This run uses the ASAP7 PDK with modified .lib files. The gates' delay, capacitance and power values were changed, so the results differ from those of the original ASAP7. The other PDK files (.lef, .gds, wire RC) are unchanged.

--- src/rtl/rs_decode_scheduler_pkg.sv ---
// rs_decode_scheduler_pkg: shared constants, FSM state type and ID-width helper
package rs_decode_scheduler_pkg;
   localparam int SYM_N = 7;
   localparam int SYM_W = 3;
   localparam int CW = SYM_N * SYM_W;
   typedef enum logic [1:0] {IDLE, LOAD, RUN, RESP} state_t;
   function automatic int id_w(input int n);
      return n > 1 ? $clog2(n) : 1;
   endfunction
endpackage

--- src/rtl/rs_decode_scheduler_if.sv ---
// rs_decode_scheduler_if: requester and response handshake bundle
interface rs_decode_scheduler_if
   import rs_decode_scheduler_pkg::*;
#(
   parameter int NUM_REQ = 2,
   parameter int W = CW,
   parameter int IW = id_w(NUM_REQ)
);
   logic [NUM_REQ-1:0] req_valid;
   logic [NUM_REQ*W-1:0] req_codeword;
   logic [NUM_REQ-1:0] req_ready;
   logic resp_valid;
   logic resp_ready;
   logic [W-1:0] resp_codeword;
   logic [IW-1:0] resp_id;
   logic resp_timeout;
   modport master (
      output req_valid, req_codeword, resp_ready,
      input req_ready, resp_valid, resp_codeword, resp_id, resp_timeout
   );
   modport slave (
      input req_valid, req_codeword, resp_ready,
      output req_ready, resp_valid, resp_codeword, resp_id, resp_timeout
   );
endinterface

--- src/rtl/rs_decode_scheduler_rr_arbiter.sv ---
// rs_decode_scheduler_rr_arbiter: combinational round-robin grant starting after ptr
module rs_decode_scheduler_rr_arbiter
   import rs_decode_scheduler_pkg::*;
#(
   parameter int NUM_REQ = 2,
   localparam int IW = id_w(NUM_REQ)
) (
   input  logic [NUM_REQ-1:0] req,
   input  logic [IW-1:0] ptr,
   output logic [NUM_REQ-1:0] grant,
   output logic [IW-1:0] id,
   output logic any
);
   logic [2*NUM_REQ-1:0] dbl;
   logic [NUM_REQ-1:0] rot;
   assign dbl = {req, req} >> (int'(ptr) + 1);
   assign rot = dbl[NUM_REQ-1:0];
   // bit j of rot is requester ptr+1+j; scanning downward leaves the nearest one
   always_comb begin
      id = '0;
      for (int j = NUM_REQ - 1; j >= 0; j--)
         if (rot[j]) id = IW'((int'(ptr) + 1 + j) % NUM_REQ);
      any = |req;
      grant = any ? NUM_REQ'(1) << id : '0;
   end
endmodule

--- src/rtl/rs_decode_scheduler.sv ---
// rs_decode_scheduler: shares one RS decoder between requesters with round-robin, restart and watchdog
module rs_decode_scheduler
   import rs_decode_scheduler_pkg::*;
#(
   parameter int N = SYM_N,
   parameter int SYMBOL_WIDTH = SYM_W,
   parameter int NUM_REQ = 2,
   parameter int BLANK = 3,
   parameter int TIMEOUT = 31
) (
   input  logic clk,
   input  logic reset,
   rs_decode_scheduler_if.slave bus,
   output logic dec_reset,
   output logic dec_enable,
   output logic [N*SYMBOL_WIDTH-1:0] dec_codeword,
   input  logic [N*SYMBOL_WIDTH-1:0] dec_corrected,
   input  logic dec_rdy,
   output logic busy
);
   localparam int W = N * SYMBOL_WIDTH;
   localparam int IW = id_w(NUM_REQ);
   localparam int CNT_W = $clog2(TIMEOUT + 1);
   state_t state, state_n;
   logic [IW-1:0] rr_ptr, gid;
   logic [NUM_REQ-1:0] grant;
   logic [CNT_W-1:0] cnt;
   logic any, grab, rdy_hit, to_hit;
   rs_decode_scheduler_rr_arbiter #(.NUM_REQ(NUM_REQ)) arb (
      .req(bus.req_valid),
      .ptr(rr_ptr),
      .grant(grant),
      .id(gid),
      .any(any)
   );
   assign grab = state == IDLE && any;
   // the decoder's ready is stale from the previous job until its pipeline has drained
   assign rdy_hit = cnt >= CNT_W'(BLANK) && dec_rdy;
   assign to_hit = cnt == CNT_W'(TIMEOUT);
   // state register
   always_ff @(posedge clk) state <= reset ? IDLE : state_n;
   // next-state: one job at a time, a fresh grant only once back in IDLE
   always_comb begin
      state_n = state;
      case (state)
         IDLE: state_n = any ? LOAD : IDLE;
         LOAD: state_n = RUN;
         RUN:  state_n = (rdy_hit || to_hit) ? RESP : RUN;
         RESP: state_n = bus.resp_ready ? IDLE : RESP;
         default: state_n = IDLE;
      endcase
   end
   // decoder control and status decoded straight from the state register
   always_comb begin
      dec_reset = reset || state == LOAD;
      dec_enable = state == LOAD || state == RUN;
      bus.resp_valid = state == RESP;
      busy = state != IDLE;
   end
   // grant capture, RUN cycle counter and response capture
   always_ff @(posedge clk) begin
      if (reset) begin
         rr_ptr <= IW'(NUM_REQ - 1);
         bus.req_ready <= '0;
         dec_codeword <= '0;
         bus.resp_id <= '0;
         bus.resp_codeword <= '0;
         bus.resp_timeout <= 1'b0;
         cnt <= '0;
      end else begin
         bus.req_ready <= grab ? grant : '0;
         if (grab) begin
            dec_codeword <= bus.req_codeword[gid*W +: W];
            bus.resp_id <= gid;
            rr_ptr <= gid;
         end
         cnt <= state == LOAD ? '0 : (state == RUN && cnt != '1) ? cnt + 1'b1 : cnt;
         if (state == RUN && (rdy_hit || to_hit)) begin
            bus.resp_codeword <= rdy_hit ? dec_corrected : dec_codeword;
            bus.resp_timeout <= !rdy_hit;
         end
      end
   end
endmodule

--- src/flat_wrapper.sv ---
// flat-port wrapper written by rule: the top's interface ports become plain ports
module rs_decode_scheduler_flat import rs_decode_scheduler_pkg::*;
#(
   parameter int N = SYM_N,
   parameter int SYMBOL_WIDTH = SYM_W,
   parameter int NUM_REQ = 2,
   parameter int BLANK = 3,
   parameter int TIMEOUT = 31
)
  (clk, reset, dec_reset, dec_enable, dec_codeword, dec_corrected, dec_rdy, busy, bus_req_valid, bus_req_codeword, bus_resp_ready, bus_req_ready, bus_resp_valid, bus_resp_codeword, bus_resp_id, bus_resp_timeout);
  rs_decode_scheduler_if #(.NUM_REQ(NUM_REQ), .W((21))) bus_i ();
  input  logic clk;
  input  logic reset;
  output logic dec_reset;
  output logic dec_enable;
  output logic [N*SYMBOL_WIDTH-1:0] dec_codeword;
  input  logic [N*SYMBOL_WIDTH-1:0] dec_corrected;
  input  logic dec_rdy;
  output logic busy;
  input wire logic [$bits(bus_i.req_valid)-1:0] bus_req_valid;
  input wire logic [$bits(bus_i.req_codeword)-1:0] bus_req_codeword;
  input wire logic [$bits(bus_i.resp_ready)-1:0] bus_resp_ready;
  output wire logic [$bits(bus_i.req_ready)-1:0] bus_req_ready;
  output wire logic [$bits(bus_i.resp_valid)-1:0] bus_resp_valid;
  output wire logic [$bits(bus_i.resp_codeword)-1:0] bus_resp_codeword;
  output wire logic [$bits(bus_i.resp_id)-1:0] bus_resp_id;
  output wire logic [$bits(bus_i.resp_timeout)-1:0] bus_resp_timeout;
  assign bus_i.req_valid = bus_req_valid;
  assign bus_i.req_codeword = bus_req_codeword;
  assign bus_i.resp_ready = bus_resp_ready;
  assign bus_req_ready = bus_i.req_ready;
  assign bus_resp_valid = bus_i.resp_valid;
  assign bus_resp_codeword = bus_i.resp_codeword;
  assign bus_resp_id = bus_i.resp_id;
  assign bus_resp_timeout = bus_i.resp_timeout;
  rs_decode_scheduler #(.N(N), .SYMBOL_WIDTH(SYMBOL_WIDTH), .NUM_REQ(NUM_REQ), .BLANK(BLANK), .TIMEOUT(TIMEOUT)) u_core (.clk(clk), .reset(reset), .bus(bus_i), .dec_reset(dec_reset), .dec_enable(dec_enable), .dec_codeword(dec_codeword), .dec_corrected(dec_corrected), .dec_rdy(dec_rdy), .busy(busy));
endmodule
--- config.mk ---
export PLATFORM = asap7
export DESIGN_NAME = rs_decode_scheduler_flat
export DESIGN_NICKNAME = d
export VERILOG_FILES = /design/src/rtl/rs_decode_scheduler_pkg.sv /design/src/rtl/rs_decode_scheduler_if.sv /design/src/rtl/rs_decode_scheduler_rr_arbiter.sv /design/src/rtl/rs_decode_scheduler.sv /design/src/flat_wrapper.sv
export SDC_FILE = /design/constraint.sdc
export NUM_CORES = 1
export LEC_CHECK = 0
export BUFFER_PORTS_ARGS = -buffer_cell BUFx2_ASAP7_75t_R
export CORE_UTILIZATION = 47
export CORNER = TC
export CTS_CLUSTER_DIAMETER = 40
export DETAILED_ROUTE_END_ITERATION = 10
export HOLD_SLACK_MARGIN = 5.0
export MAX_ROUTING_LAYER = M5
export PLACE_DENSITY = 0.89
export RECOVER_POWER = 50
export SLEW_MARGIN = 10
export SYNTH_ARGS = -nofsm -noshare
export SYNTH_HDL_FRONTEND = slang
export SYNTH_SLANG_ARGS = --single-unit
export TC_NLDM_LIB_FILES = /design/modified/asap7sc7p5t_AO_RVT_TT_nldm_211120.lib /design/modified/asap7sc7p5t_INVBUF_RVT_TT_nldm_220122.lib /design/modified/asap7sc7p5t_OA_RVT_TT_nldm_211120.lib /design/modified/asap7sc7p5t_SIMPLE_RVT_TT_nldm_211120.lib /design/modified/asap7sc7p5t_SEQ_RVT_TT_nldm_220123.lib
--- constraint.sdc ---
# times in ps, capacitances in fF
create_clock -name clk -period 312 [get_ports clk]
set_input_delay 31.2 -clock clk [delete_from_list [all_inputs] [get_ports clk]]
set_output_delay 31.2 -clock clk [all_outputs]
set_load 0.5 [all_outputs]
--- asap7_excerpts/config.mk ---
# From asap7/config.mk (excerpt)
# A value set with ?= is a default, which the design's own settings replace.
export DONT_USE_CELLS          = *x1p*_ASAP7* *xp*_ASAP7*
export DONT_USE_CELLS          += SDF* ICG*
export IO_PLACER_H             ?= M4
export IO_PLACER_V             ?= M5
export PLACE_DENSITY ?= 0.60
export MIN_ROUTING_LAYER       ?= M2
export MIN_CLK_ROUTING_LAYER   ?= M4
export MAX_ROUTING_LAYER       ?= M7
--- asap7_excerpts/tech.lef ---
# From asap7/lef/asap7_tech_1x_201209.lef (excerpt)
LAYER M2
  TYPE ROUTING ;
  DIRECTION HORIZONTAL ;
  WIDTH 0.018 ;
  PITCH 0.045 0.036 ;
END M2
LAYER M3
  TYPE ROUTING ;
  DIRECTION VERTICAL ;
  PITCH 0.036 ;
  WIDTH 0.018 ;
END M3
LAYER M4
  TYPE ROUTING ;
  DIRECTION HORIZONTAL ;
  PITCH 0.048 ;
  WIDTH 0.024 ;
END M4
LAYER M5
  TYPE ROUTING ;
  DIRECTION VERTICAL ;
  PITCH 0.048 ;
  WIDTH 0.024 ;
END M5
LAYER M6
  TYPE ROUTING ;
  DIRECTION HORIZONTAL ;
  PITCH 0.064 ;
  WIDTH 0.032 ;
END M6
LAYER M7
  TYPE ROUTING ;
  DIRECTION VERTICAL ;
  PITCH 0.064 ;
  WIDTH 0.032 ;
  TYPE ROUTING ;
  DIRECTION VERTICAL ;
END M7
# From asap7/lef/asap7sc7p5t_28_R_1x_220121a.lef (excerpt)
SITE asap7sc7p5t
  CLASS CORE ;
  SIZE 0.054 BY 0.270 ;
END asap7sc7p5t
--- asap7_excerpts/setRC.tcl ---
# From asap7/setRC.tcl (excerpt)
# kohm/um and fF/um, for estimates until the routed wires are extracted.
set_layer_rc -layer M2 -resistance 4.62311E-02 -capacitance 1.84542E-01
set_layer_rc -layer M3 -resistance 3.63251E-02 -capacitance 1.53955E-01
set_layer_rc -layer M4 -resistance 2.03083E-02 -capacitance 1.89434E-01
set_layer_rc -layer M5 -resistance 1.93005E-02 -capacitance 1.71593E-01
set_layer_rc -layer M6 -resistance 1.18619E-02 -capacitance 1.76146E-01
set_layer_rc -layer M7 -resistance 1.25311E-02 -capacitance 1.47030E-01
set_wire_rc -signal -resistance 3.23151E-02 -capacitance 1.73323E-01
set_wire_rc -clock -resistance 5.13971E-02 -capacitance 1.44549E-01
--- asap7_excerpts/modified/cells.lib ---
/* modified .lib: these are not the original PDK's values */
/* An excerpt, not the whole library; the values are the modified ones that the flow read. It holds,
   for a selection of cell families, the type with the most instances after synthesis of the first
   run. Some cells of the worst setup path after synthesis of the first run are included. Delay
   tables are given for some arcs of that path, cut to the rows and columns near its slews and
   loads. Of an arc's conditions, only those that set its delay on the path are kept. Further tables
   are examples, with their first few index points only. Units and nominal conditions, the same in
   each file, are given once. Other cells, attributes and tables are omitted. */
/* /design/modified/asap7sc7p5t_AO_RVT_TT_nldm_211120.lib (modified) */
library (asap7sc7p5t_AO_RVT_TT_nldm_211120) {
  delay_model : table_lookup;
  capacitive_load_unit (1,ff);
  leakage_power_unit : "1pW";
  time_unit : "1ps";
  voltage_unit : "1V";
  nom_voltage : 0.7;
  lu_table_template (delay_template_7x7_x1) {
    variable_1 : input_net_transition;
    variable_2 : total_output_net_capacitance;
  }
  cell (AO21x1_ASAP7_75t_R) {
    area : 0.08748;
    leakage_power () {
      value : 84.9331;
    }
    pin (Y) {
      direction : output;
      function : "(A1 * A2) + (B)";
      max_capacitance : 46.08;
    }
    pin (A1) {
      direction : input;
      capacitance : 0.650549;
    }
    pin (A2) {
      direction : input;
      capacitance : 0.666923;
    }
    pin (B) {
      direction : input;
      capacitance : 0.667762;
    }
  }
  cell (AOI21x1_ASAP7_75t_R) {
    area : 0.11664;
    pin (Y) {
      direction : output;
      function : "(!A1 * !B) + (!A2 * !B)";
      max_capacitance : 23.04;
      timing () {
        related_pin : "A1";
        timing_sense : negative_unate;
        timing_type : combinational;
        cell_rise (delay_template_7x7_x1) {
          index_1 ("5, 10, 20");
          index_2 ("2.88, 5.76");
          values ( \
            "30.5717, 49.1875", \
            "32.7558, 51.4635", \
            "36.9473, 55.8341" \
          );
        }
      }
    }
    pin (A1) {
      direction : input;
      capacitance : 1.30165;
    }
    pin (A2) {
      direction : input;
      capacitance : 1.12705;
    }
    pin (B) {
      direction : input;
      capacitance : 1.32721;
    }
  }
}
/* /design/modified/asap7sc7p5t_INVBUF_RVT_TT_nldm_220122.lib (modified) */
library (asap7sc7p5t_INVBUF_RVT_TT_nldm_211120) {
  lu_table_template (delay_template_7x7_x1) {
    variable_1 : input_net_transition;
    variable_2 : total_output_net_capacitance;
  }
  cell (BUFx2_ASAP7_75t_R) {
    area : 0.0729;
    leakage_power () {
      value : 58.6632;
    }
    pin (Y) {
      direction : output;
      function : "A";
      max_capacitance : 92.16;
      timing () {
        related_pin : "A";
        timing_sense : positive_unate;
        timing_type : combinational;
        cell_rise (delay_template_7x7_x1) {
          index_1 ("10, 20, 40, 80");
          index_2 ("5.76, 11.52");
          values ( \
            "36.8952, 51.8549", \
            "40.9956, 55.9519", \
            "48.2598, 63.28", \
            "57.9995, 73.1004" \
          );
        }
      }
    }
    pin (A) {
      direction : input;
      capacitance : 0.582364;
    }
  }
  cell (BUFx6f_ASAP7_75t_R) {
    area : 0.1458;
    pin (Y) {
      direction : output;
      function : "A";
      max_capacitance : 184.32;
      timing () {
        related_pin : "A";
        timing_sense : positive_unate;
        timing_type : combinational;
        cell_fall (delay_template_7x7_x1) {
          index_1 ("10, 20");
          index_2 ("2.88, 5.76, 11.52");
          values ( \
            "22.9915, 25.9171, 30.8147", \
            "27.6385, 30.5226, 35.4207" \
          );
        }
      }
    }
    pin (A) {
      direction : input;
      capacitance : 1.31113;
    }
  }
  cell (INVx1_ASAP7_75t_R) {
    area : 0.04374;
    leakage_power () {
      value : 23.0215;
    }
    pin (Y) {
      direction : output;
      function : "!A";
      max_capacitance : 46.08;
      timing () {
        related_pin : "A";
        timing_sense : negative_unate;
        timing_type : combinational;
        cell_rise (delay_template_7x7_x1) {
          index_1 ("5, 10");
          index_2 ("0.72, 1.44");
          values ( \
            "6.42365, 9.15236", \
            "8.0904, 10.8028" \
          );
        }
      }
    }
    pin (A) {
      direction : input;
      capacitance : 0.663323;
    }
  }
}
/* /design/modified/asap7sc7p5t_OA_RVT_TT_nldm_211120.lib (modified) */
library (asap7sc7p5t_OA_RVT_TT_nldm_211120) {
  lu_table_template (delay_template_7x7_x1) {
    variable_1 : input_net_transition;
    variable_2 : total_output_net_capacitance;
  }
  power_lut_template (power_template_7x7_x1) {
    variable_1 : input_transition_time;
    variable_2 : total_output_net_capacitance;
  }
  cell (OA211x2_ASAP7_75t_R) {
    area : 0.11664;
    leakage_power () {
      value : 72.8852;
    }
    pin (Y) {
      direction : output;
      function : "(A1 * B * C) + (A2 * B * C)";
      max_capacitance : 92.16;
      internal_power () {
        related_pin : "C";
        when : "(!A1 * A2 * B)";
        rise_power (power_template_7x7_x1) {
          index_1 ("5, 10");
          index_2 ("1.44, 2.88, 5.76");
          values ( \
            "0.153259, 0.158293, 0.164725", \
            "0.151654, 0.156801, 0.163675" \
          );
        }
      }
    }
    pin (A1) {
      direction : input;
      capacitance : 0.473449;
    }
    pin (A2) {
      direction : input;
      capacitance : 0.501401;
    }
    pin (B) {
      direction : input;
      capacitance : 0.381998;
    }
    pin (C) {
      direction : input;
      capacitance : 0.39232;
    }
  }
  cell (OA221x2_ASAP7_75t_R) {
    area : 0.23328;
    pin (Y) {
      direction : output;
      function : "(A1 * B1 * C) + (A1 * B2 * C) + (A2 * B1 * C) + (A2 * B2 * C)";
      max_capacitance : 92.16;
      timing () {
        related_pin : "B2";
        timing_sense : positive_unate;
        timing_type : combinational;
        when : "(A1 * !A2 * !B1 * C)";
        cell_rise (delay_template_7x7_x1) {
          index_1 ("40, 80");
          index_2 ("1.44, 2.88");
          values ( \
            "38.0464, 43.0709", \
            "45.0652, 50.1833" \
          );
        }
      }
    }
    pin (A1) {
      direction : input;
      capacitance : 0.840072;
    }
    pin (A2) {
      direction : input;
      capacitance : 0.900264;
    }
    pin (B1) {
      direction : input;
      capacitance : 0.822166;
    }
    pin (B2) {
      direction : input;
      capacitance : 0.885178;
    }
    pin (C) {
      direction : input;
      capacitance : 0.87118;
    }
  }
}
/* /design/modified/asap7sc7p5t_SIMPLE_RVT_TT_nldm_211120.lib (modified) */
library (asap7sc7p5t_SIMPLE_RVT_TT_nldm_211120) {
  lu_table_template (delay_template_7x7_x1) {
    variable_1 : input_net_transition;
    variable_2 : total_output_net_capacitance;
  }
  power_lut_template (power_template_7x7_x1) {
    variable_1 : input_transition_time;
    variable_2 : total_output_net_capacitance;
  }
  cell (AND2x2_ASAP7_75t_R) {
    area : 0.08748;
    pin (Y) {
      direction : output;
      function : "(A * B)";
      max_capacitance : 92.16;
      timing () {
        related_pin : "B";
        timing_sense : positive_unate;
        timing_type : combinational;
        cell_rise (delay_template_7x7_x1) {
          index_1 ("40, 80, 160");
          index_2 ("2.88, 5.76");
          values ( \
            "33.5089, 39.9977", \
            "40.4241, 46.9625", \
            "49.6697, 56.2507" \
          );
        }
      }
    }
    pin (A) {
      direction : input;
      capacitance : 0.579991;
    }
    pin (B) {
      direction : input;
      capacitance : 0.631586;
    }
  }
  cell (AND3x1_ASAP7_75t_R) {
    area : 0.08748;
    leakage_power () {
      value : 74.5624;
    }
    pin (Y) {
      direction : output;
      function : "(A * B * C)";
      max_capacitance : 46.08;
    }
    pin (A) {
      direction : input;
      capacitance : 0.707706;
    }
    pin (B) {
      direction : input;
      capacitance : 0.663618;
    }
    pin (C) {
      direction : input;
      capacitance : 0.662748;
    }
  }
  cell (NAND2x1_ASAP7_75t_R) {
    area : 0.08748;
    leakage_power () {
      value : 41.9683;
    }
    pin (Y) {
      direction : output;
      function : "(!A) + (!B)";
      max_capacitance : 46.08;
      timing () {
        related_pin : "A";
        timing_sense : negative_unate;
        timing_type : combinational;
        cell_rise (delay_template_7x7_x1) {
          index_1 ("5, 10");
          index_2 ("0.72, 1.44");
          values ( \
            "10.2733, 13.2079", \
            "11.9716, 15.0025" \
          );
        }
      }
      internal_power () {
        related_pin : "B";
        rise_power (power_template_7x7_x1) {
          index_1 ("5, 10, 20");
          index_2 ("0.72, 1.44");
          values ( \
            "0.114398, 0.118949", \
            "0.109898, 0.113463", \
            "0.105445, 0.108158" \
          );
        }
      }
    }
    pin (A) {
      direction : input;
      capacitance : 1.0694;
    }
    pin (B) {
      direction : input;
      capacitance : 1.06956;
    }
  }
  cell (NOR2x1_ASAP7_75t_R) {
    area : 0.08748;
    leakage_power () {
      value : 47.5964;
    }
    pin (Y) {
      direction : output;
      function : "(!A * !B)";
      max_capacitance : 46.08;
      timing () {
        related_pin : "A";
        timing_sense : negative_unate;
        timing_type : combinational;
        cell_rise (delay_template_7x7_x1) {
          index_1 ("5, 10, 20");
          index_2 ("0.72, 1.44, 2.88");
          values ( \
            "9.21118, 11.9957, 17.4812", \
            "10.7035, 13.51, 19.024", \
            "13.0728, 16.1957, 21.7393" \
          );
        }
      }
    }
    pin (A) {
      direction : input;
      capacitance : 0.991346;
    }
    pin (B) {
      direction : input;
      capacitance : 1.00701;
    }
  }
  cell (OR2x2_ASAP7_75t_R) {
    area : 0.08748;
    pin (Y) {
      direction : output;
      function : "(A) + (B)";
      max_capacitance : 92.16;
      timing () {
        related_pin : "A";
        timing_sense : positive_unate;
        timing_type : combinational;
        cell_fall (delay_template_7x7_x1) {
          index_1 ("40, 80");
          index_2 ("1.44, 2.88");
          values ( \
            "38.3003, 42.4457", \
            "46.4731, 50.8636" \
          );
        }
      }
    }
    pin (A) {
      direction : input;
      capacitance : 0.602993;
    }
    pin (B) {
      direction : input;
      capacitance : 0.619709;
    }
  }
  cell (OR3x1_ASAP7_75t_R) {
    area : 0.08748;
    leakage_power () {
      value : 38.5267;
    }
    pin (Y) {
      direction : output;
      function : "(A) + (B) + (C)";
      max_capacitance : 46.08;
    }
    pin (A) {
      direction : input;
      capacitance : 0.703896;
    }
    pin (B) {
      direction : input;
      capacitance : 0.658144;
    }
    pin (C) {
      direction : input;
      capacitance : 0.658484;
    }
  }
  cell (XOR2x2_ASAP7_75t_R) {
    area : 0.16038;
    leakage_power () {
      value : 129.219;
    }
    pin (Y) {
      direction : output;
      function : "(A * !B) + (!A * B)";
      max_capacitance : 92.16;
      timing () {
        related_pin : "A";
        timing_sense : positive_unate;
        timing_type : combinational;
        when : "!B";
        cell_rise (delay_template_7x7_x1) {
          index_1 ("5, 10, 20");
          index_2 ("1.44, 2.88");
          values ( \
            "21.5015, 25.1481", \
            "22.6275, 26.2716", \
            "24.7153, 28.3424" \
          );
        }
      }
    }
    pin (A) {
      direction : input;
      capacitance : 1.12342;
    }
    pin (B) {
      direction : input;
      capacitance : 1.18588;
    }
  }
}
/* /design/modified/asap7sc7p5t_SEQ_RVT_TT_nldm_220123.lib (modified) */
library (asap7sc7p5t_SEQ_RVT_TT_nldm_220123) {
  lu_table_template (delay_template_7x7) {
    variable_1 : input_net_transition;
    variable_2 : total_output_net_capacitance;
  }
  power_lut_template (passive_power_template_7x1) {
    variable_1 : input_transition_time;
  }
  cell (DFFHQNx1_ASAP7_75t_R) {
    area : 0.2916;
    leakage_power () {
      value : 163.113;
    }
    pin (QN) {
      direction : output;
      function : "IQN";
      max_capacitance : 46.08;
      timing () {
        related_pin : "CLK";
        timing_sense : non_unate;
        timing_type : rising_edge;
        cell_fall (delay_template_7x7) {
          index_1 ("5, 10");
          index_2 ("1.44, 2.88, 5.76, 11.52");
          values ( \
            "66.3241, 77.2178, 93.4963, 120.524", \
            "68.6001, 79.4949, 95.7738, 122.795" \
          );
        }
      }
    }
    pin (CLK) {
      direction : input;
      capacitance : 0.422515;
      internal_power () {
        when : "(!D * !QN)";
        fall_power (passive_power_template_7x1) {
          index_1 ("5, 10, 20");
          values ( \
            "0.384471, 0.382171, 0.378219" \
          );
        }
      }
    }
    pin (D) {
      direction : input;
      capacitance : 0.497352;
    }
    ff (IQN,IQNN) {
      clocked_on : "CLK";
      next_state : "!D";
    }
  }
}
# results with the modified .lib
---- After elaboration in Yosys (flattened, before gate mapping) ----
Cells that the tools add are included.
storage, ports and cells
  output and inout port bits .............. 50
  register bits after elaboration ......... 54
  logic and storage cells ................. 43
operators by class
  $add $sub $neg .......................... 3
  $mul .................................... 1
  mux-type cells .......................... 7
  shift operators ......................... 3
  bitwise logic cells ..................... 2
  equality and inequality tests ........... 5
  reduce and logical (&&, ||, !) cells .... 13
  magnitude comparators ................... 1
operators by type and width
  cell                                                               count
  variable part select 42 x 7 -> 21 bit                              1
  2-to-1 mux 21 bit                                                  1
  one-hot mux 2 bit (4 select lines)                                 1
  multiplier 1 x 5 -> 6 bit, second input constant                   1
  adder 5 x 1 -> 5 bit, second input constant                        1
  == test 5 bit, second input constant                               1
  greater-or-equal comparator 5 x 2 -> 1 bit, second input constant  1
  inequality test 5 bit, second input constant                       1
  == test 2 bit, second input constant                               2
  logical AND 1 bit                                                  4
  2-to-1 mux 1 bit                                                   4
  OR reduction 2 bit                                                 2
  >> shifter 4 x 2 -> 2 bit                                          1
  logical OR 1 bit                                                   3
  OR reduction 3 bit                                                 1
  adder 1 x 1 -> 2 bit, second input constant                        1
  == test 2 x 1 -> 1 bit, second input constant                      1
  logical NOT 2 bit                                                  1
  2-to-1 mux 2 bit                                                   1
  NOT 1 bit                                                          2
  nonzero test 2 bit                                                 1
  left shift 1 x 1 -> 2 bit, first input constant                    1
  adder 1 bit, second input constant                                 1
  logical NOT 1 bit                                                  1

---- Logic depth before layout (Yosys ltp) ----
Gate-level depths: netlist of the first run.
  depth after elaboration ................. 6
  mapped depth ............................ 6
  gate-level depth less buffers ........... 4

---- Hierarchy ----
From an unflattened synthesis of the first run, not the netlist that was laid out.
second synthesis, totals
  cells, all modules ...................... 357
  area, all modules ....................... 46.627 um^2
by module, submodules not included
  module                          area an instance (um^2)  cells an instance  instances
  rs_decode_scheduler             46.160                   352                1
  rs_decode_scheduler_rr_arbiter  0.467                    5                  1

---- Worst setup path after synthesis of the first run ----
Ideal clock, no wire load.
  path kind ............................... register -> register
  from .................................... reg u_core.cnt[0]
  to ...................................... reg u_core.bus.resp_codeword[10] (netlist name)
  arrival ................................. 314.7 ps
  stages on the path, launching flop included .. 7
  path slack .............................. -29.3 ps
  period minus slack after synthesis ...... 341.3 ps
  library setup time ...................... 26.6 ps
  cell sequence ........................... DFFHQNx1 > OR2x2 > BUFx6f > AOI21x1 > AND2x2 > BUFx2 > OA221x2
on the way
  cells in the longest elaborated chain, start to end .. 4
  elaborated cells on any way between the ends .. 6
  those cells by class .................... order compare (1); eq/ne (1); mux (1); reduce/logical (3)
ends and longest elaborated chain
  element                                     RTL line                   source
  from (decl)                                 rs_decode_scheduler.sv:27  logic [CNT_W-1:0] cnt;
  from (signal assigned)                      rs_decode_scheduler.sv:77  cnt <= state == LOAD ? '0 : (state == RUN && cnt != '1) ? cnt + 1'b1 : cnt;
  greater-or-equal comparator 5 x 2 -> 1 bit  rs_decode_scheduler.sv:38  assign rdy_hit = cnt >= CNT_W'(BLANK) && dec_rdy;
  logical AND 1 bit                           rs_decode_scheduler.sv:38
  logical OR 1 bit                            rs_decode_scheduler.sv:78  if (state == RUN && (rdy_hit || to_hit)) begin
  logical AND 1 bit                           rs_decode_scheduler.sv:78
Several ways; a longest one is shown, not always the timed one.
A chain may end at the register's enable or synchronous reset.

---- Final worst setup path of the first run ----
  from .................................... reg u_core.cnt[0]
  to ...................................... reg u_core.bus.resp_codeword[13] (netlist name)
on the way
  cells in the longest elaborated chain, start to end .. 4
  elaborated cells on any way between the ends .. 6
  those cells by class .................... order compare (1); eq/ne (1); mux (1); reduce/logical (3)
ends and longest elaborated chain
  element                                     RTL line
  greater-or-equal comparator 5 x 2 -> 1 bit  rs_decode_scheduler.sv:38
  logical AND 1 bit                           rs_decode_scheduler.sv:38
  logical OR 1 bit                            rs_decode_scheduler.sv:78
  logical AND 1 bit                           rs_decode_scheduler.sv:78
Several ways; a longest one is shown, not always the timed one.

---- The excerpt's cells in the synthesized netlist of the first run ----
cells by type
  cell                          count  area of all instances (um^2)
  INVx1                         56     2.449
  DFFHQNx1                      54     15.746
  NAND2x1                       46     4.024
  OA211x2                       43     5.016
  AO21x1                        42     3.674
  BUFx2                         28     2.041
  OA221x2                       21     4.899
  AND3x1                        5      0.437
  AOI21x1                       4      0.467
  AND2x2                        4      0.350
  NOR2x1                        4      0.350
  OR3x1                         4      0.350
  XOR2x2                        1      0.160
  BUFx6f                        1      0.146
  OR2x2                         1      0.087
  types not in the excerpt (7)  40     5.278
  all cells                     354    45.475

---- Slew, load and delay along the worst setup path after synthesis of the first run ----
Ideal clock, no wire load.
start of the path
  path kind ............................... register -> register
  launch clock arrival .................... 0.0 ps
arc by arc
  cell      timing arc  edges         input slew (ps)  load capacitance (fF)  cell delay (ps)
  DFFHQNx1  CLK to QN   rise to fall  0.0              3.28                   77.2
  OR2x2     A to Y      fall to fall  49.1             1.31                   39.8
  BUFx6f    A to Y      fall to fall  14.1             5.78                   27.8
  AOI21x1   A1 to Y     fall to rise  14.7             4.25                   43.7
  AND2x2    B to Y      rise to rise  72.4             3.06                   39.5
  BUFx2     A to Y      rise to rise  20.6             8.85                   49.3
  OA221x2   B2 to Y     rise to rise  55.0             0.50                   37.4
at the end point
  arrival ................................. 314.7 ps
  required time ........................... 285.4 ps
  path slack .............................. -29.3 ps

# results with the modified .lib
==> results of run 1 <==
[path summary, 6_finish.rpt]
check / startpoint / endpoint / slack [ps] / cells past startpoint
worst max-delay path: u_core.cnt[0] / u_core.bus.resp_codeword[13] / -1 / 5
worst min register to register: u_core.bus.resp_id / u_core.bus.resp_id / 86 / 2
worst max register to register: u_core.cnt[0] / u_core.bus.resp_codeword[13] / -1 / 5
worst min-delay path: dec_corrected[7] / u_core.bus.resp_codeword[7] / 16 / 4
[sequential cells by signal, indices dropped and copies added, names as in the netlist]
register                  count
u_core.bus.resp_codeword     21
u_core.state                  2
u_core.bus.resp_id            1
u_core.cnt                    5
u_core.bus.resp_timeout       1
u_core.rr_ptr                 1
u_core.dec_codeword          21
u_core.bus.req_ready          2
[power groups by stage]
stage                     Combinational (mW)  Clock [mW]  Sequential [mW]
after floorplan                       0.0808           0            0.170
after global placement                 0.120           0            0.173
after detailed placement               0.122           0            0.173
after CTS                              0.126      0.0808            0.166
after global routing                   0.136      0.0863            0.168
final                                  0.130      0.0814            0.167
[timing repair]
action / CTS / global route
setup endpoints to repair: 22 / 25
gates resized for setup: 4 / 15
setup buffers: 3 / 5
hold buffers: 5 / 1
gates cloned: 0 / 1
hold endpoints to repair: 5 / 1
pin swaps: 2 / 10
[worst min-delay path, stage by stage]
cell                 delay, ps
BUFx2_ASAP7_75t_R           20
NAND2x1_ASAP7_75t_R         11
OAI22x1_ASAP7_75t_R         13
OA221x2_ASAP7_75t_R         46
[through the flow]
| stage | utilization [%] | instances | instance area, sq um | hold WS (ps) |
|---|---|---|---|---|
| detailed placement | 59.22 | 535 | 56.26 | 65.29 |
| floorplan | - | 354 | 45.59 | 40.90 |
| global placement | 59.22 | 535 | 56.26 | 66.18 |
| CTS | 60.62 | 549 | 57.59 | 7.376 |
| global route | 61.79 | 556 | 58.70 | 12.15 |
| finish | 61.79 | 556 | 58.70 | 15.61 |
[routing by layer]
metal / global-route usage, % / up-vias / routed length, um
M3: 17.76 / 263 / 522
M6: - / 0 / 0
M1: - / 1500 / -
M2: 20.84 / 2014 / 418
M7: - / - / 0
M4: 2.297 / 58 / 101
M5: 3.494 / 0 / 53
[cells by family after synthesis]
group | synth area share (%)
flops | 34.63
xor+xnor | 0.3527
simple gates | 12.98
compound gates | 41.07
buf+inv | 10.97
[cells in the final DEF (no fill, tap or decap), types with 4 or more instances in the layout]
cell type             synthesis  final
AND3x1_ASAP7_75t_R            5      4
AO21x1_ASAP7_75t_R           42     42
AOI21x1_ASAP7_75t_R           4      4
BUFx2_ASAP7_75t_R            28    126
BUFx3_ASAP7_75t_R             4     22
BUFx6f_ASAP7_75t_R            1     14
DFFHQNx1_ASAP7_75t_R         54     54
INVx1_ASAP7_75t_R            56     54
NAND2x1_ASAP7_75t_R          46     46
OA211x2_ASAP7_75t_R          43     43
OA221x2_ASAP7_75t_R          21     21
OAI21x1_ASAP7_75t_R           5      5
OAI22x1_ASAP7_75t_R          21     21
OR3x1_ASAP7_75t_R             4      4
[area by class of cell]
| type | count | share of cell area (%) |
|---|---|---|
| Timing Repair Buffer | 157 | 21.78 |
| Multi-Input combinational cell | 211 | 42.67 |
| Inverter | 56 | 4.223 |
| Tap cell | 72 | 3.577 |
| Sequential cell | 54 | 26.83 |
| Clock buffer | 6 | 0.9190 |
==> implementation parameters, run 1 <==
Parameter                              Value

Status
  Outcome ... finished with violations
  Violations in the final reports ... setup timing

Routing
  DRC violation count after routing ... 0
  Routed WL per cell ... 1.973 um
  Detailed-route vias per instance ... 6.897
  Router iterations before antenna repair ... 3
  Violation count after the first detailed-route iteration ... 84
  Routed wire length ... 1097 um
  Residual antenna-violating net count after detailed routing ... 0
  Total via count after detailed routing ... 3835

Floorplanning
  Chip Width ... around 12 um
  Site Rows ... 36
  Starting density of the core ... between 40 and 50%
  Total die area ... ~140 sq um
  Top-Level Pins ... 119
  Height of the chip ... 11.84 um
  Standard cell core area ... about 95 sq um

Critical path
  Worst setup path class ... reg2reg
  Buffer and inverter count on the worst path ... 1
  Top cell family by delay on the critical path ... compound AO/OA/AOI/OAI gates
  Arrival time reported for the critical path endpoint ... 394 ps
  Cells traversed along the worst timing path ... OR2x2 > AOI21x1 > BUFx6f > OAI22x1 > OA221x2
  Kind of launch point of the worst setup path ... flop
  CP Capture Type ... flop
  Highest-delay cell along the critical path ... DFFHQNx1_ASAP7_75t_R
  Biggest fanout along the worst timing path ... 15
  Delay of the slowest cell on the worst path ... 85 ps
  Req. time, crit path ... 392 ps

Run
  Max-capacitance violation count ... 0

Clock tree
  Clock input transition at the sequential cells of the worst setup and hold paths ... between 50 and 60 ps
  Maximum clock insertion buffer count ... 2
  CTS Buf Count ... 5
  Number of H-tree levels ... 2
  Worst-skew pair later-pin latency ... 76 ps
  Count of clock tree sinks ... 54
  TritonCTS clock tree ... built
  CTS Root Buffer Type ... BUFx2_ASAP7_75t_R

Layout
  Area of the multi-input gates ... 25.05 sq um
  Net count reported at finish ... 554
  Number of fill cells ... 465
  Area growth from synthesis to layout ... 29.08%
  Sequential cell area ... 15.75 sq um
  Final antenna diode count ... 0
  Share of post-route cells with drive strength above 1 ... 50.00%

Timing
  Setup repair after global routing missed its margin ... true
  Count of final max-slew check failures ... 0
  Worst clock skew ... 7.076 ps
  Max Fclk ... around 3.2 GHz
  Rel. slew slack ... between 60 and 70%
  Final TNS setup ... -2.180 ps
  Fin crit period ... ~310 ps
  Pin slew with the least headroom to its limit ... 114.4 ps
  Number of failing setup endpoints in the final timing report ... 2
  Final critical-path setup slack ... -1.437 ps
  Final period util ... 100.5%
  Final number of hold-violating endpoints ... 0

Power
  Clk network pwr share ... between 20% and 30%
  Power share of the combinational group ... 34.3%
  Internal power component ... 0.2387 mW
  Sw Share ... 36.83%
  Worst supply voltage drop on vdd ... 1.893 mV
  PnR Total Power ... roughly 0.38 mW
  Share of total power in sequential cells ... 44.2%
  Total net switching power ... 0.1392 mW
  Static Leak ... 29.62 nW
  Pwr/cell area ... 6438 nW/um^2

Logic synthesis
  Sequential-to-total area share from yosys stat ... 34.63%
  Portion of synthesized cell area occupied by the leading cell type ... 34.63%
  Syn_area_per_cell ... around 0.13 sq um
  Post-synth top area cell ... DFFHQNx1_ASAP7_75t_R
  Dominant register cell in the synthesized netlist ... DFFHQNx1_ASAP7_75t_R
  Leading cell type by number of instances after synthesis ... INVx1_ASAP7_75t_R
  Synth warn ... 1
  Gate Count Post-Synth ... 354
  Async set-or-reset flop fraction in the synthesized netlist ... 0%
  Count of unique library cells instantiated by Yosys ... 22
  Top cells by area in the synthesized netlist ... DFFHQNx1_ASAP7_75t_R (35%), OA211x2_ASAP7_75t_R (11%), OA221x2_ASAP7_75t_R (11%)
  Cell area after technology mapping ... 45.48 sq um
  Register bit count reported by yosys ... 54
  Post-Syn Nets ... between 400 and 500
  Top cell types by occurrence after synthesis ... INVx1_ASAP7_75t_R (56), DFFHQNx1_ASAP7_75t_R (54), NAND2x1_ASAP7_75t_R (46), OA211x2_ASAP7_75t_R (43), AO21x1_ASAP7_75t_R (42)

Global routing
  Sum of overflow across all layers after global routing ... 0
  Global-route wire length before repair ... 1634 um
  Largest net degree at the start of global routing ... 33
  Via count of the first global-routing pass ... 3659
  All-layer global routing usage ... 11.84%

Placement
  Sum of net half-perimeters after detailed placement ... about 840 um
  Count of input and output buffers ... 118
  Routability cong. ... just under 0.6
  Worst slack at placement ... -0.3773 ps

Min path
  Path category of the worst min-delay check ... in2reg
No activity file was read; power rests on OpenSTA's default activity.
==> run 2: changes to the inputs <==
--- a/config.mk
+++ b/config.mk
@@ -17,5 +17,7 @@
 export SLEW_MARGIN = 10
 export SYNTH_ARGS = -nofsm -noshare
 export SYNTH_HDL_FRONTEND = slang
+export SYNTH_HIERARCHICAL = 1
+export SYNTH_MINIMUM_KEEP_SIZE = 0
 export SYNTH_SLANG_ARGS = --single-unit
 export TC_NLDM_LIB_FILES = /design/modified/asap7sc7p5t_AO_RVT_TT_nldm_211120.lib /design/modified/asap7sc7p5t_INVBUF_RVT_TT_nldm_220122.lib /design/modified/asap7sc7p5t_OA_RVT_TT_nldm_211120.lib /design/modified/asap7sc7p5t_SIMPLE_RVT_TT_nldm_211120.lib /design/modified/asap7sc7p5t_SEQ_RVT_TT_nldm_220123.lib
# results with the modified .lib
==> run 2 against run 1 <==
  * The run still ends with setup timing unresolved
  * Global-route usage rose by 1.2 points
  * Clock power increased by 9.2%
  * Sequential cell count is the same
  * Clock-buffer cell count rose by 1
  * Largest power group unchanged
  * Final area is 13% higher
  * Routed wire length increased by 15%
  * Via count up 6.8%
  * Highest routed layer unchanged
==> implementation parameters, run 2 <==
Parameter                              Value

Status
  Outcome ... finished with violations
  Violations in the final reports ... setup timing

Layout
  Core Util, Final ... 69.02% (+7.2 points)
  Share of post-route cells with drive strength above 1 ... 56.12% (+6.1 points)
  Post-route insts no fill ... 628 (+13%)
  Area growth from synthesis to layout ... 42.18%
  Most used cells in the layout excluding fill and tap cells ... BUFx2_ASAP7_75t_R (175), INVx1_ASAP7_75t_R (74), DFFHQNx1_ASAP7_75t_R (54)
  Post-route design area ... 66.30 sq um (+13%)
  Biggest registers after layout ... u_core/bus.resp_codeword (21), u_core/dec_codeword (21), u_core/cnt (5)
  Net count reported at finish ... 624 (+13%)
  Number of fill cells ... 429 (-7.7%)
  Most common cell after layout, fill and taps aside ... BUFx2_ASAP7_75t_R
  Final antenna diode count ... 0 (unchanged)

Logic synthesis
  Synth warn ... 34 (+33)
  Leading cell type by number of instances after synthesis ... INVx1_ASAP7_75t_R
  Top cell types by occurrence after synthesis ... INVx1_ASAP7_75t_R (75), DFFHQNx1_ASAP7_75t_R (54), NAND2x1_ASAP7_75t_R (48), OA211x2_ASAP7_75t_R (44), BUFx2_ASAP7_75t_R (25)
  Post-synth top area cell ... DFFHQNx1_ASAP7_75t_R
  Gate Count Post-Synth ... 357 (+0.85%)
  Top cells by area in the synthesized netlist ... DFFHQNx1_ASAP7_75t_R (34%), OA211x2_ASAP7_75t_R (11%), AO211x2_ASAP7_75t_R (11%)
  Sequential-to-total area share from yosys stat ... 33.77% (-0.86 points)
  Post-Syn Nets ... 426 (+0.71%)
  Async set-or-reset flop fraction in the synthesized netlist ... 0% (unchanged)
  Count of unique library cells instantiated by Yosys ... 25 (+14%)
  Cell area after technology mapping ... 46.63 sq um (+2.5%)
  Dominant register cell in the synthesized netlist ... DFFHQNx1_ASAP7_75t_R
  Portion of synthesized cell area occupied by the leading cell type ... 33.77% (-0.86 points)
  Syn_area_per_cell ... 0.1306 sq um (+1.7%)
  Register bit count reported by yosys ... 54 (unchanged)

Placement
  Cell total after placement ... 544 (+1.7%)
  Worst slack at placement ... -37.88 ps (-37.50 ps)
  Sum of net half-perimeters after detailed placement ... 847.7 um (+0.70%)
  Cell area after placement ... 58.01 sq um (+3.1%)
  Count of input and output buffers ... 118 (unchanged)
  Routability cong. ... 0.6290 (+5.9%)

Timing
  Final period util ... 112.4% (+12 points)
  Max Fclk ... 2.852 GHz (-11%)
  Setup repair after global routing missed its margin ... true
  Rel. slew slack ... 58.97% (-5.3 points)
  Count of final max-slew check failures ... 0 (unchanged)
  Final number of hold-violating endpoints ... 0 (unchanged)
  Final critical-path setup slack ... -38.62 ps (-37.19 ps)
  Worst Hold Slack ... 6.710 ps (-8.899 ps)
  Pin slew with the least headroom to its limit ... 131.3 ps (+16.85 ps)
  Fin crit period ... 350.6 ps (+37.19 ps)
  Number of failing setup endpoints in the final timing report ... 38 (+36)
  Final TNS setup ... -883.2 ps (-881.0 ps)
  Worst clock skew ... 9.717 ps (+2.640 ps)

Power
  Static Leak ... 32.93 nW (+11%)
  Pwr/cell area ... 6048 nW/um^2 (-6.0%)
  Worst supply voltage drop on vdd ... 2.429 mV (+28%)
  PnR Total Power ... 0.4010 mW (+6.1%)

Clock tree
  Maximum clock insertion buffer count ... 2 (unchanged)
  CTS Root Buffer Type ... BUFx2_ASAP7_75t_R
  Count of clock tree sinks ... 54 (unchanged)
  Worst-skew pair later-pin latency ... 80 ps (+4 ps)
  CTS Buf Count ... 5 (unchanged)
  Clock input transition at the sequential cells of the worst setup and hold paths ... 62 ps (+7 ps)
  Number of H-tree levels ... 2 (unchanged)
  TritonCTS clock tree ... built

Min path
  Hold path startpoint ... bus_req_codeword[23]
  Path category of the worst min-delay check ... in2reg

Floorplanning
  Total die area ... 143.0 sq um (+2.1%)
  Standard cell core area ... 96.05 sq um (+1.1%)
  Height of the chip ... 11.96 um (+1.0%)
  Top-Level Pins ... 119 (unchanged)
  Chip Width ... 11.96 um (+1.0%)
  Starting density of the core ... 48.54% (+0.68 points)
  Site Rows ... 36 (unchanged)

Global routing
  All-layer global routing usage ... 13.08% (+1.2 points)
  Via count of the first global-routing pass ... 3882 (+6.1%)
  Sum of overflow across all layers after global routing ... 0 (unchanged)
  Global-route wire length before repair ... 1838 um (+12%)
  Largest net degree at the start of global routing ... 45 (+36%)

Routing
  Total via count after detailed routing ... 4095 (+6.8%)
  Violation count after the first detailed-route iteration ... 99 (+18%)
  Detailed-route vias per instance ... 6.521 (-5.5%)
  DRC violation count after routing ... 0 (unchanged)
  Router iterations before antenna repair ... 4 (+1)
  Routed wire length ... 1263 um (+15%)
  Routed WL per cell ... 2.011 um (+1.9%)
  Residual antenna-violating net count after detailed routing ... 0 (unchanged)

Critical path
  Arrival time reported for the critical path endpoint ... 412 ps (+18 ps)
  CP Capture Type ... flop
  Biggest fanout along the worst timing path ... 11 (-4)
  Kind of launch point of the worst setup path ... flop
  Worst setup path class ... reg2reg
  Launching element of the worst setup path ... u_core/cnt[0]
  Reg2Reg Launch Point ... u_core/cnt[0]
  Req. time, crit path ... 373 ps (-19 ps)

Run
  Max-capacitance violation count ... 0 (unchanged)
-- run 2: changes by cell type after synthesis, moves of 2 or more --
cell and change:
AND2x2_ASAP7_75t_R -2, AND3x1_ASAP7_75t_R +5, AO211x2_ASAP7_75t_R +21, AO21x1_ASAP7_75t_R -40
AOI211x1_ASAP7_75t_R +19, BUFx2_ASAP7_75t_R -3, INVx1_ASAP7_75t_R +19, INVx2_ASAP7_75t_R +2
NAND2x1_ASAP7_75t_R +2, OA221x2_ASAP7_75t_R -21, OAI21x1_ASAP7_75t_R -3
-- run 2: cell type report --
type                    instances  area, sq um  share of cell area [%]
well taps                      72        2.100                   3.167
inverters                      77        3.412                   5.146
flip-flops and latches         54        15.75                   23.75
repair buffers                222        18.91                   28.52
clock inverters                 1      0.05832                 0.08797
multi-input cells             195        25.46                   38.40
clock buffers                   7       0.6124                  0.9237
-- run 2: critical path, stage by stage, from the launching register on --
cell                  delay, ps
DFFHQNx1_ASAP7_75t_R         94
OR2x6_ASAP7_75t_R            43
AOI21x1_ASAP7_75t_R          43
BUFx5_ASAP7_75t_R            63
AO211x2_ASAP7_75t_R          53
OA211x2_ASAP7_75t_R          36
-- run 2: kinds of logic after synthesis --
logic type      Yosys count  share of synthesized area, %
xor+xnor                  1                        0.3440
compound gates          119                         38.87
flops                    54                         33.77
simple gates             75                         14.45
buf+inv                 108                         12.57
-- run 2: what timing repair did --
action                     4_1_cts  5_1_grt
hold endpoints to repair        23       16
setup endpoints to repair       46       46
hold buffers                    35       18
resized for setup               20       16
pin swaps                        3        8
gates cloned                     3        6
setup buffers                   10        6
-- run 2: final timing paths --
kind	cells after the start	slack, ps	end
min	4	7	u_core/dec_codeword[2]
max	5	-39	u_core/bus.resp_codeword[4]
min reg2reg	1	96	u_core/dec_codeword[14]
max reg2reg	5	-39	u_core/bus.resp_codeword[4]
-- run 2: where the power goes --
part	internal (mW)	switching, mW
sequential	0.149	0.0159
clock	0.0292	0.0597
combinational	0.0742	0.0724
total	0.253	0.148
-- run 2: layer usage --
metal | vias up | routed length (um) | global-route usage (%) | share of wire [%]
M5 | 0 | 82 | 3.812 | 6.5
M2 | 2107 | 435 | 21.35 | 34
M1 | 1606 | - | - | -
M7 | - | 0 | - | 0
M6 | 0 | 0 | - | 0
M3 | 306 | 617 | 20.13 | 49
M4 | 76 | 127 | 3.796 | 10
==> run 3: changes to the inputs <==
--- a/config.mk
+++ b/config.mk
@@ -14,6 +14,7 @@
 export MAX_ROUTING_LAYER = M5
 export PLACE_DENSITY = 0.89
 export RECOVER_POWER = 50
+export SKIP_LAST_GASP = 1
 export SLEW_MARGIN = 10
 export SYNTH_ARGS = -nofsm -noshare
 export SYNTH_HDL_FRONTEND = slang
# results with the modified .lib
==> run 3 against run 2 <==
  * The flow still finishes with violations (setup timing)
  * Global-route usage unchanged
  * Final area is 0.75% higher
  * Clock skew fell by 0.21 ps
  * Register-to-register slack got worse by 4 ps
  * Clock power rose by 0.4%
  * Fmax shrank 1.2%
  * First-iteration DRC count grew 46%
  * Sequential power hardly changed
  * Via count is 1.9% higher
  * Routed wire length is 2.0% higher
  * Combinational power about the same
  * Hold slack improved by 1.8 ps
  * Critical endpoint is now u_core/bus.resp_codeword[6]
  * Highest routed layer unchanged
==> implementation parameters, run 3 (synthesis results as in run 2) <==
Parameter                              Value

Status
  Outcome ... finished with violations
  Violations in the final reports ... setup timing

Placement
  Cell total after placement ... 544 (unchanged)
  Worst slack at placement ... -37.88 ps (unchanged)
  Sum of net half-perimeters after detailed placement ... 847.7 um (unchanged)
  Count of input and output buffers ... 118 (unchanged)
  Routability cong. ... 0.6290 (unchanged)
  Cell area after placement ... 58.01 sq um (unchanged)

Power
  Pwr/cell area ... 6009 nW/um^2 (-0.64%)
  Static Leak ... 33.46 nW (+1.6%)
  Worst supply voltage drop on vdd ... 2.421 mV (-0.32%)

Routing
  Router iterations before antenna repair ... 4 (unchanged)
  M4 Routed Length ... 131 um (+3.1%)
  Total via count after detailed routing ... 4171 (+1.9%)
  Routed wire length ... 1288 um (+2.0%)
  Total M3 wirelength after detailed routing ... 621 um (+0.65%)
  Length of routed wiring on M2 ... 454 um (+4.4%)
  Detailed-route vias per instance ... 6.589 (+1.1%)
  Violation count after the first detailed-route iteration ... 145 (+46%)
  Routed WL per cell ... 2.035 um (+1.2%)
  Residual antenna-violating net count after detailed routing ... 0 (unchanged)
  DRC violation count after routing ... 0 (unchanged)

Global routing
  Largest net degree at the start of global routing ... 45 (unchanged)
  Sum of overflow across all layers after global routing ... 0 (unchanged)
  Via count of the first global-routing pass ... 3882 (unchanged)
  All-layer global routing usage ... 13.08% (unchanged)
  Global-route wire length before repair ... 1839 um (about the same)

Critical path
  Kind of launch point of the worst setup path ... flop
  Highest-delay cell along the critical path ... DFFHQNx1_ASAP7_75t_R
  Worst setup path class ... reg2reg
  Arrival time reported for the critical path endpoint ... 416 ps (+4 ps)
  Req. time, crit path ... 373 ps (about the same)
  Internal reg-to-reg setup slack ... -43 ps (-4 ps)
  Delay of the slowest cell on the worst path ... 94 ps (about the same)
  Cells traversed along the worst timing path ... OR2x6 > AOI21x1 > BUFx5 > AO211x2 > OA211x2
  Biggest fanout along the worst timing path ... 11 (unchanged)
  CP Capture Type ... flop

Layout
  Post-route insts no fill ... 633 (+0.80%)
  Post-route design area ... 66.79 sq um (+0.75%)
  Area growth from synthesis to layout ... 43.25%
  Final antenna diode count ... 0 (unchanged)
  Most used cells in the layout excluding fill and tap cells ... BUFx2_ASAP7_75t_R (175), INVx1_ASAP7_75t_R (74), DFFHQNx1_ASAP7_75t_R (54)
  Most common cell after layout, fill and taps aside ... BUFx2_ASAP7_75t_R
  Share of post-route cells with drive strength above 1 ... 56.51% (+0.39 points)
  Core Util, Final ... 69.54% (+0.52 points)
  Number of fill cells ... 431 (+0.47%)
  Biggest registers after layout ... u_core/bus.resp_codeword (21), u_core/dec_codeword (21), u_core/cnt (5)
  Net count reported at finish ... 629 (+0.80%)

Timing
  Final number of hold-violating endpoints ... 0 (unchanged)
  Final critical-path setup slack ... -42.78 ps (-4.154 ps)
  Worst Hold Slack ... 8.542 ps (+1.832 ps)
  Count of final max-slew check failures ... 0 (unchanged)
  Final period util ... 113.7% (+1.3 points)
  Pin slew with the least headroom to its limit ... 130.0 ps (-1.323 ps)
  Number of failing setup endpoints in the final timing report ... 39 (+2.6%)
  Fin crit period ... 354.8 ps (+4.154 ps)
  Worst clock skew ... 9.506 ps (-0.2105 ps)
  Rel. slew slack ... 59.38% (+0.41 points)
  Setup repair after global routing missed its margin ... true
  Max Fclk ... 2.819 GHz (-1.2%)

Clock tree
  Number of H-tree levels ... 2 (unchanged)
  TritonCTS clock tree ... built
  Worst-skew pair later-pin latency ... 80 ps (about the same)
  Clock input transition at the sequential cells of the worst setup and hold paths ... 63 ps (about the same)
  Maximum clock insertion buffer count ... 2 (unchanged)
  CTS Root Buffer Type ... BUFx2_ASAP7_75t_R
  CTS Buf Count ... 5 (unchanged)
  Count of clock tree sinks ... 54 (unchanged)

Floorplanning
  Total die area ... 143.0 sq um (unchanged)
  Standard cell core area ... 96.05 sq um (unchanged)
  Starting density of the core ... 48.54% (unchanged)
  Chip Width ... 11.96 um (unchanged)
  Height of the chip ... 11.96 um (unchanged)
  Site Rows ... 36 (unchanged)
  Top-Level Pins ... 119 (unchanged)

Run
  Max-capacitance violation count ... 0 (unchanged)

Min path
  Path category of the worst min-delay check ... in2reg
## run 3: cell count changes in the layout (fill, tap and decap cells not counted), sizes merged
cell,before,now
BUF,229,234
## run 3: cell type report
class / instances / area (sq um) / area share, %
clock buffer: 7 / 0.6124 / 0.9168
tap: 72 / 2.100 / 3.143
sequential: 54 / 15.75 / 23.58
multi-input combinational: 195 / 25.46 / 38.11
clock inverter: 1 / 0.05832 / 0.08732
inverter: 77 / 3.412 / 5.108
timing repair buffer: 227 / 19.41 / 29.05
## run 3: through the flow
| stage | TNS (ps) | power [mW] |
|---|---|---|
| final | -931.2 | 0.4014 |
| after global placement | -733.3 | 0.2871 |
| after CTS | -731.0 | 0.3861 |
| after floorplan | -1023 | 0.2433 |
| after detailed placement | -942.1 | 0.2888 |
| after global routing | -1339 | 0.4139 |
## run 3: critical path, delay by kind of cell (launching register included)
kind                   cells  cell delay, ps
AOI/OAI and AO/OA          3             134
buffers and inverters      1              64
and+or+nand+nor            1              43
DFF                        1              94
## run 3: power breakdown
part	leakage (nW)	internal, mW	total (mW)	switching [mW]
registers	8.53	0.149	0.165	0.0160
clock network	0.302	0.0292	0.0893	0.0600
logic	24.6	0.0740	0.147	0.0725
## run 3: per-layer routing
| layer | track usage (%) | vias to the layer above | part of all wire, % |
|---|---|---|---|
| M1 | - | 1616 | - |
| M2 | 21.32 | 2176 | 35 |
| M3 | 20.15 | 300 | 48 |
| M4 | 3.796 | 79 | 10 |
| M5 | 3.812 | 0 | 6.3 |
| M6 | - | 0 | 0 |
| M7 | - | - | 0 |
## run 3: timing repair
action / 4_1_cts / 5_1_grt
hold buffers: 35 / 18
hold endpoints to repair: 23 / 16
endpoints found under the setup margin: 46 / 48
cloned: 3 / 7
setup buffers: 10 / 10
pin swaps: 3 / 8
resized for setup: 17 / 22
## run 3: worst paths after layout
check,start,end,cells after the start
worst max-delay path,u_core/cnt[0],u_core/bus.resp_codeword[6],5
worst min-delay path,bus_req_codeword[23],u_core/dec_codeword[2],4
worst max register to register,u_core/cnt[0],u_core/bus.resp_codeword[6],5
worst min register to register,u_core/dec_codeword[14],u_core/dec_codeword[14],1
